`src/rtl/wb_stage_reg.sv`:
```
// MEM/WB stage register feeding the 4-way writeback source mux, with valid/ready handshake and flush.
// Define SKID_BUFFER_EN for a skid entry and registered InReady; the default build uses combinational ready.
module wb_stage_reg #(
    parameter int NrOfBits = 32
) (
    input  logic                Clock,
    input  logic                Reset,
    input  logic                Flush,
    input  logic                InValid,
    output logic                InReady,
    input  logic [NrOfBits-1:0] InAlu,
    input  logic [NrOfBits-1:0] InMem,
    input  logic [NrOfBits-1:0] InPcPlus4,
    input  logic [NrOfBits-1:0] InImm,
    input  logic [1:0]          InSel,
    input  logic [4:0]          InRd,
    input  logic                InRegWrite,
    output logic                OutValid,
    input  logic                OutReady,
    output logic [NrOfBits-1:0] MuxIn_0,
    output logic [NrOfBits-1:0] MuxIn_1,
    output logic [NrOfBits-1:0] MuxIn_2,
    output logic [NrOfBits-1:0] MuxIn_3,
    output logic [1:0]          Sel,
    output logic [4:0]          OutRd,
    output logic                OutRegWrite
);

    typedef struct packed {
        logic [NrOfBits-1:0] mux3;
        logic [NrOfBits-1:0] mux2;
        logic [NrOfBits-1:0] mux1;
        logic [NrOfBits-1:0] mux0;
        logic [1:0]          sel;
        logic [4:0]          rd;
        logic                regwrite;
    } entry_t;

    typedef enum logic [1:0] {ST_EMPTY, ST_ONE, ST_TWO} state_t;

    entry_t w_in_entry;
    entry_t r_main;
    state_t r_state;
    logic   r_valid;
    logic   w_in_fire;

    assign w_in_entry = '{mux3: InImm, mux2: InPcPlus4, mux1: InMem, mux0: InAlu,
                          sel: InSel, rd: InRd, regwrite: InRegWrite};

    assign OutValid    = r_valid;
    assign MuxIn_0     = r_main.mux0;
    assign MuxIn_1     = r_main.mux1;
    assign MuxIn_2     = r_main.mux2;
    assign MuxIn_3     = r_main.mux3;
    assign Sel         = r_main.sel;
    assign OutRd       = r_main.rd;
    assign OutRegWrite = r_main.regwrite & r_valid;

`ifdef SKID_BUFFER_EN
    entry_t r_skid;
    logic   r_in_ready;

    assign InReady   = r_in_ready;
    assign w_in_fire = InValid & r_in_ready;

    always_ff @(posedge Clock or posedge Reset) begin
        // NOTE: data registers are reset too, because every output must read 0 while Reset is high.
        if (Reset) begin
            r_state    <= ST_EMPTY;
            r_main     <= '0;
            r_skid     <= '0;
            r_valid    <= 1'b0;
            r_in_ready <= 1'b0;
        end else if (Flush) begin
            r_state    <= ST_EMPTY;
            r_valid    <= 1'b0;
            r_in_ready <= 1'b1;
        end else begin
            case (r_state)
                ST_EMPTY: begin
                    r_in_ready <= 1'b1;
                    if (w_in_fire) begin
                        r_main  <= w_in_entry;
                        r_valid <= 1'b1;
                        r_state <= ST_ONE;
                    end
                end
                ST_ONE: begin
                    if (w_in_fire && OutReady) begin
                        r_main <= w_in_entry;
                    end else if (w_in_fire) begin
                        // Downstream stalled: park the new entry behind main and close the input.
                        r_skid     <= w_in_entry;
                        r_state    <= ST_TWO;
                        r_in_ready <= 1'b0;
                    end else if (OutReady) begin
                        r_valid <= 1'b0;
                        r_state <= ST_EMPTY;
                    end
                end
                ST_TWO: begin
                    if (OutReady) begin
                        r_main     <= r_skid;
                        r_state    <= ST_ONE;
                        r_in_ready <= 1'b1;
                    end
                end
                default: begin
                    r_state    <= ST_EMPTY;
                    r_valid    <= 1'b0;
                    r_in_ready <= 1'b1;
                end
            endcase
        end
    end
`else
    logic r_init;
    logic w_in_ready;

    // r_init holds InReady low until the first edge after Reset releases.
    assign w_in_ready = r_init & (~r_valid | OutReady);
    assign InReady    = w_in_ready;
    assign w_in_fire  = InValid & w_in_ready;

    always_ff @(posedge Clock or posedge Reset) begin
        // NOTE: data registers are reset too, because every output must read 0 while Reset is high.
        if (Reset) begin
            r_state <= ST_EMPTY;
            r_main  <= '0;
            r_valid <= 1'b0;
            r_init  <= 1'b0;
        end else begin
            r_init <= 1'b1;
            if (Flush) begin
                r_state <= ST_EMPTY;
                r_valid <= 1'b0;
            end else begin
                case (r_state)
                    ST_EMPTY: begin
                        if (w_in_fire) begin
                            r_main  <= w_in_entry;
                            r_valid <= 1'b1;
                            r_state <= ST_ONE;
                        end
                    end
                    ST_ONE: begin
                        if (w_in_fire) begin
                            r_main <= w_in_entry;
                        end else if (OutReady) begin
                            r_valid <= 1'b0;
                            r_state <= ST_EMPTY;
                        end
                    end
                    default: begin
                        r_state <= ST_EMPTY;
                        r_valid <= 1'b0;
                    end
                endcase
            end
        end
    end
`endif

endmodule
```
`config.mk`:
```
export PLATFORM = ihp-sg13g2
export DESIGN_NAME = wb_stage_reg
export DESIGN_NICKNAME = d
export VERILOG_FILES = /design/src/rtl/wb_stage_reg.sv
export SDC_FILE = /design/constraint.sdc
export NUM_CORES = 1
export LEC_CHECK = 0
export ABC_CLOCK_PERIOD_IN_PS = 3900
export BUFFER_PORTS_ARGS = -buffer_cell sg13g2_buf_4
export CAP_MARGIN = 20
export CORE_MARGIN = 20
export CORE_UTILIZATION = 54
export CTS_BUF_LIST = sg13g2_buf_4 sg13g2_buf_8
export DETAILED_ROUTE_END_ITERATION = 8
export GPL_ROUTABILITY_DRIVEN = 0
export HOLD_SLACK_MARGIN = 0.1
export PLACE_DENSITY = 0.95
export RECOVER_POWER = 100
export SYNTH_ARGS = -nofsm -noshare
export SYNTH_HDL_FRONTEND = slang
export SYNTH_SLANG_ARGS = --single-unit
```
`constraint.sdc`:
```
create_clock -name Clock -period 3.9 [get_ports Clock]
set_input_delay 0 -clock Clock [delete_from_list [all_inputs] [get_ports Clock]]
set_output_delay 0 -clock Clock [all_outputs]
set_load 0.1 [all_outputs]
```
==> results.ini, run 1 <==
[floorplanning]
start_util_pct=55.2
die_w_um=183
die-area_sq_um=33300
io_pins=279
chipHeight_um=183
core-area_sq_um=19900
std_cell_rows=37
tap_cells=0

[synth]
synth_comb_area_leader=multiplexers
synthCells=433
synth_top_area_cell=dfrbpq_1
synthSimpleGateAreaFrac_pct=0.397
synth_top_cell_area_share_pct=61.6
yosysUniqueCellTypes=11
synth_area_sq_um=11000
synthMuxAreaShare_pct=22.5
yosysWarningCount=1
syn_nets=574
synth_most_common_cell=dfrbpq_1
synthTopCellsByCount=dfrbpq_1, mux2_1, buf_1
synthTopCellsByArea=dfrbpq_1, mux2_1, buf_1, buf_16, and2_1
avgSynthCellArea_sq_um=25.3
synthXorXnorAreaFrac_pct=0
synthFlopType=dfrbpq_1
yosysSeqAreaShare_pct=61.6
synth-seq-cells=138
synth_compound_area_share_pct=0.0827

[sta]
maxSlewHeadroom_pct=77.0
slew_violations=0
max_freq_mhz=471
setup_tns_ns=0
finClkSkew_ns=0.00880
min_period_ns=2.12
fin_ws_ns=1.78
setup_viol=0
tightest_slew_ns=0.577
period_share_pct=54.5
drv_fanout=1
rsz0062_at_grt=no
finalHoldViolations=0

[routing]
wl_per_cell_um=40.3
remaining_drc_errors=0
routed_via_density=5.74
wl_metal4_mm=1.33
wl_metal3_mm=12.6
drt-total-wl_mm=32.4
ant_nets=0
drt_iter0_markers=364
vias=4608
firstDrtPassIters=4
metal2_length_mm=18.4

[clock_network]
clockBufferDepth=3
clock_latency_ns=0.31
clk_pin_slew_worst_paths_ns=0.03
cts_root_buffer=buf_8
cts_setup_buffers=0
cts_tree=done
cts_made_buffers=49
h-tree-depth=5
cts.sinks=138

[placed_design]
io_buffers=278
pre_cts_ws_ns=2.05
dp_hpwl_mm=20.2

[setup_path]
worstPathArrival_ns=2.30
r2r_slack_ns=1.78
crit_type=flop to flop
reg2reg_from=OutValid$_DFFE_PP0P_
cp-end-kind=flop
path_max_fanout=8
r2r-end=MuxIn_1[12]$_DFFE_PP0P_
worstPathRequired_ns=4.08
startpoint_type=flop
rr_worst_depth=7

[worst_hold_path]
hold-path-endpoint=MuxIn_3[22]$_DFFE_PP0P_
hp-class=primary input to flop
whs_path_depth=3
min_from=InValid

[outcome]
violations=fanout limit
outcome=complete, but fails checks

[final_layout]
area_growth_syn_to_layout_pct=47.0
layout.nets=936
drive_above_1_share_pct=23.4
fill_cells=602
multi_input_area_sq_um=2510
antenna_cells=0
register_area_sq_um=6760
final_util_pct=81.2

[grt]
grt_usage_pct=12.6
grt_max_degree=17
antenna_found_initial=0
grt.overflow.total=0
grt_pass1_vias=4857
grt_pass1_wl_mm=44.8

[power_and_ir_drop]
pwr_density_cell_nw_per_um2=333
p_leak_nw=437
vdd_drop_max_mv=4.42

[flow_run]
cap_violations=0

==> logic make-up after synthesis <==
group           after synthesis
buf+inv                     153
other cells                   1
compound gates                1
simple gates                  4
mux                         136
flops                       138
==> report_power, final <==
part | total, W | internal [W] | switching (W)
Sequential | 0.00237 | 0.00225 | 0.000117
Clock | 0.00143 | 0.000926 | 0.000502
Combinational | 0.00157 | 0.000370 | 0.00120
Total | 0.00537 | 0.00355 | 0.00182
==> per-layer routing <==
metal,vias to the layer above,global-route usage (%),share of wire (%)
Metal1,2174,-,-
Metal2,2302,35.3,57
Metal3,130,16.7,39
Metal4,2,0.594,4.1
Metal5,-,0,0.0093
==> worst max-delay path, stage by stage (launching register included) <==
cell and delay (ns):
dfrbpq_1 0.20, nand2b_1 0.12, nand4_1 0.52, buf_1 0.31, buf_1 0.24, buf_1 0.19, buf_1 0.22, mux2_1 0.20
==> through the flow <==
| step | cell area (sq um) | hold slack (ns) | instances | power, W |
|---|---|---|---|---|
| 5_1_grt | 16100 | 0.127 | 803 | 0.00551 |
| 2_1_floorplan | 11000 | 0.0813 | 433 | 0.00363 |
| 3_3_place_gp | 13700 | 0.167 | 605 | 0.00400 |
| 6_report | 16100 | 0.152 | 803 | 0.00537 |
| 4_1_cts | 17100 | -0.0854 | 798 | 0.00551 |
| 3_5_place_dp | 13700 | 0.165 | 605 | 0.00403 |
==> flip-flops by register name, summed over array words and instances, names as in the netlist <==
register	flops
MuxIn_0	32
MuxIn_1	32
MuxIn_2	32
MuxIn_3	32
OutRd	5
Sel	2
OutValid	1
r_init	1
r_main	1
==> timing repair <==
| action | 4_1_cts | 5_1_grt |
|---|---|---|
| hold buffers | 134 | 5 |
| endpoints found under the hold margin | 137 | 5 |
| resized for setup | 0 | 0 |
==> worst max path at each step <==
stage	startpoint	to	slack [ns]	depth (start not counted)
2_1_floorplan	Reset	MuxIn_0[0]$_DFFE_PP0P_	1.34	1
3_3_place_gp	OutValid$_DFFE_PP0P_	MuxIn_2[30]$_DFFE_PP0P_	2.18	7
3_5_place_dp	OutValid$_DFFE_PP0P_	MuxIn_1[8]$_DFFE_PP0P_	2.05	7
4_1_cts	OutValid$_DFFE_PP0P_	MuxIn_0[24]$_DFFE_PP0P_	2.01	7
5_1_grt	OutValid$_DFFE_PP0P_	MuxIn_1[10]$_DFFE_PP0P_	1.69	7
6_report	OutValid$_DFFE_PP0P_	MuxIn_1[12]$_DFFE_PP0P_	1.78	7
==> layout make-up <==
class / instances / area share [%]
Tie cell: 1 / 0.0450
Clock buffer: 49 / 7.16
Sequential cell: 138 / 41.9
Inverter: 2 / 0.0675
Timing Repair Buffer: 462 / 34.9
Multi-Input combinational cell: 141 / 15.6
Clock inverter: 10 / 0.337
==> layout by cell type (no fill, tap or decap) <==
cell type	n
dlygate4sd2_1	1
nand2b_1	1
buf_4	139
mux2_1	136
o21ai_1	1
dlygate4sd3_1	139
tiehi	1
buf_1	183
buf_8	49
and2_1	2
inv_1	12
dfrbpq_1	138
nand4_1	1
No activity file was read; power rests on OpenSTA's default activity.
==> run 2: changes to the inputs <==
ABC_CLOCK_PERIOD_IN_PS = 1700   (was 3900)
CORE_UTILIZATION = 45   (was 54)
PLACE_DENSITY = 0.87   (was 0.95)
clock period = 1.7 ns   (was 3.9 ns; I/O delays follow)
==> run 2 against run 1 <==
Net effect: the run still ends with fanout limit unresolved; die area is 15% higher; clock-buffer cell count is the same; sequential cell count is the same; worst hold slack improved by 0.046 ns; non-clock buffer count increased by 3; critical endpoint is now MuxIn_2[10]$_DFFE_PP0P_; largest cell class unchanged.
==> results.ini, run 2 (synthesized netlist as in run 1, its figures left out) <==
[outcome]
outcome=complete, but fails checks
violations=fanout limit

[setup_path]
cp-end-kind=flop
reg2reg_from=OutValid$_DFFE_PP0P_
r2r-end=MuxIn_2[10]$_DFFE_PP0P_
startpoint_type=flop
worstPathArrival_ns=1.60  ; -0.70 ns
crit_type=flop to flop
rr_worst_depth=6  ; -1
worstPathRequired_ns=1.87  ; -2.21 ns
r2r_slack_ns=0.27  ; -1.51 ns
path_max_fanout=8  ; unchanged

[grt]
grt_max_degree=17  ; unchanged
grt.overflow.total=0  ; unchanged
antenna_found_initial=0  ; unchanged
grt_pass1_vias=4864  ; +0.14%
grt_pass1_wl_mm=42.9  ; -4.3%
grt_usage_pct=10.3  ; -2.2 points

[clock_network]
clk_pin_slew_worst_paths_ns=0.03  ; about the same
cts.sinks=138  ; unchanged
cts_root_buffer=buf_8
hold_buffers=134  ; unchanged
h-tree-depth=5  ; unchanged
cts_tree=done
clockBufferDepth=3  ; unchanged
clock_latency_ns=0.30  ; about the same
cts_made_buffers=49  ; unchanged
ctsResizeCount=0  ; unchanged
cts_setup_buffers=0  ; unchanged

[floorplanning]
chipHeight_um=196  ; +7.5%
std_cell_rows=40  ; +8.1%
die_w_um=196  ; +7.5%
die-area_sq_um=38500  ; +15%
tap_cells=0  ; unchanged
start_util_pct=46.5  ; -8.7 points
core-area_sq_um=23600  ; +19%
io_pins=279  ; unchanged

[worst_hold_path]
hold-path-endpoint=MuxIn_0[22]$_DFFE_PP0P_
whs_path_depth=4  ; +1
hp-class=primary input to flop
min_from=InValid

[sta]
min_period_ns=1.43  ; -0.693 ns
rsz0062_at_grt=no
maxSlewHeadroom_pct=81.4  ; +4.4 points
max_freq_mhz=698  ; +48%
finalHoldViolations=0  ; unchanged
setup_tns_ns=0  ; unchanged
slew_violations=0  ; unchanged
finClkSkew_ns=0.00786  ; -0.000943 ns
tightest_slew_ns=0.466  ; -0.111 ns
setup_viol=0  ; unchanged
period_share_pct=84.2  ; +30 points
drv_fanout=1  ; unchanged

[routing]
vias=4383  ; -4.9%
ant_nets=0  ; unchanged
remaining_drc_errors=0  ; unchanged
wl_per_cell_um=37.3  ; -7.4%
firstDrtPassIters=4  ; unchanged
routed_via_density=5.44  ; -5.2%
drt_iter0_markers=247  ; -32%
drt-total-wl_mm=30.1  ; -7.1%

[final_layout]
final_cell_mix=buf_1, dlygate4sd3_1, buf_4
area_growth_syn_to_layout_pct=47.3
fill_cells=941  ; +56%
layout.nets=939  ; +0.32%
antenna_cells=0  ; unchanged
final_common_cell=buf_1
drive_above_1_share_pct=23.4  ; +0.037 points
design_area_sq_um=16200  ; +0.17%

[flow_run]
cap_violations=0  ; unchanged

[power_and_ir_drop]
p_leak_nw=659  ; +51%
vdd_drop_max_mv=6.99  ; +58%
pwr_density_cell_nw_per_um2=755  ; +130%
fin_total_pwr_w=0.0122  ; +130%

[placed_design]
io_buffers=278  ; unchanged
place_area_sq_um=13700  ; +0.43%
dp_hpwl_mm=20.1  ; -0.44%

run 2: worst max-delay path, stage by stage, from the launching register on:
cell and delay, ns:
dfrbpq_1 0.20, nand2b_2 0.07, nand4_1 0.08, buf_1 0.23
buf_1 0.21, buf_1 0.26, mux2_1 0.25
run 2: per-layer routing:
metal   wire [um]  up-vias  track usage [%]
Metal2      17500     2132             28.0
Metal3      12000       77             14.7
Metal5          0        -                0
Metal1          -     2174                -
Metal4        599        0            0.126
run 2: report_power, final:
group	switching, W	total [W]	internal [W]
clock network	0.00109	0.00321	0.00212
registers	0.000240	0.00541	0.00517
logic	0.00273	0.00357	0.000847
total	0.00405	0.0122	0.00814
run 2: worst max-delay path by stage:
stage | from | to | slack, ns | cells after the start
finish | OutValid$_DFFE_PP0P_ | MuxIn_2[10]$_DFFE_PP0P_ | 0.27 | 6
global route | OutValid$_DFFE_PP0P_ | MuxIn_0[18]$_DFFE_PP0P_ | 0.17 | 6
CTS | OutValid$_DFFE_PP0P_ | OutValid$_DFFE_PP0P_ | 0.34 | 6
detailed placement | OutValid$_DFFE_PP0P_ | MuxIn_0[3]$_DFFE_PP0P_ | 0.39 | 6
global placement | OutValid$_DFFE_PP0P_ | MuxIn_0[6]$_DFFE_PP0P_ | 0.44 | 6
floorplan | Reset | MuxIn_0[0]$_DFFE_PP0P_ | 0.29 | 1
run 2: layout make-up:
cell class	instances	area (sq um)	area share, %
sequential	138	6760	41.8
clock inverter	10	54.4	0.337
multi-input combinational	141	2520	15.6
clock buffer	49	1160	7.15
tie	1	7.26	0.0449
timing repair buffer	465	5650	35.0
inverter	2	10.9	0.0674
run 2: through the flow:
step,setup WS [ns],instances,hold WS (ns),utilization [%]
detailed placement,0.388,608,0.170,58.2
finish,0.268,806,0.198,68.5
floorplan,0.288,433,0.0813,-
global placement,0.440,608,0.166,58.2
global route,0.174,806,0.204,68.5
CTS,0.338,801,-0.100,72.6
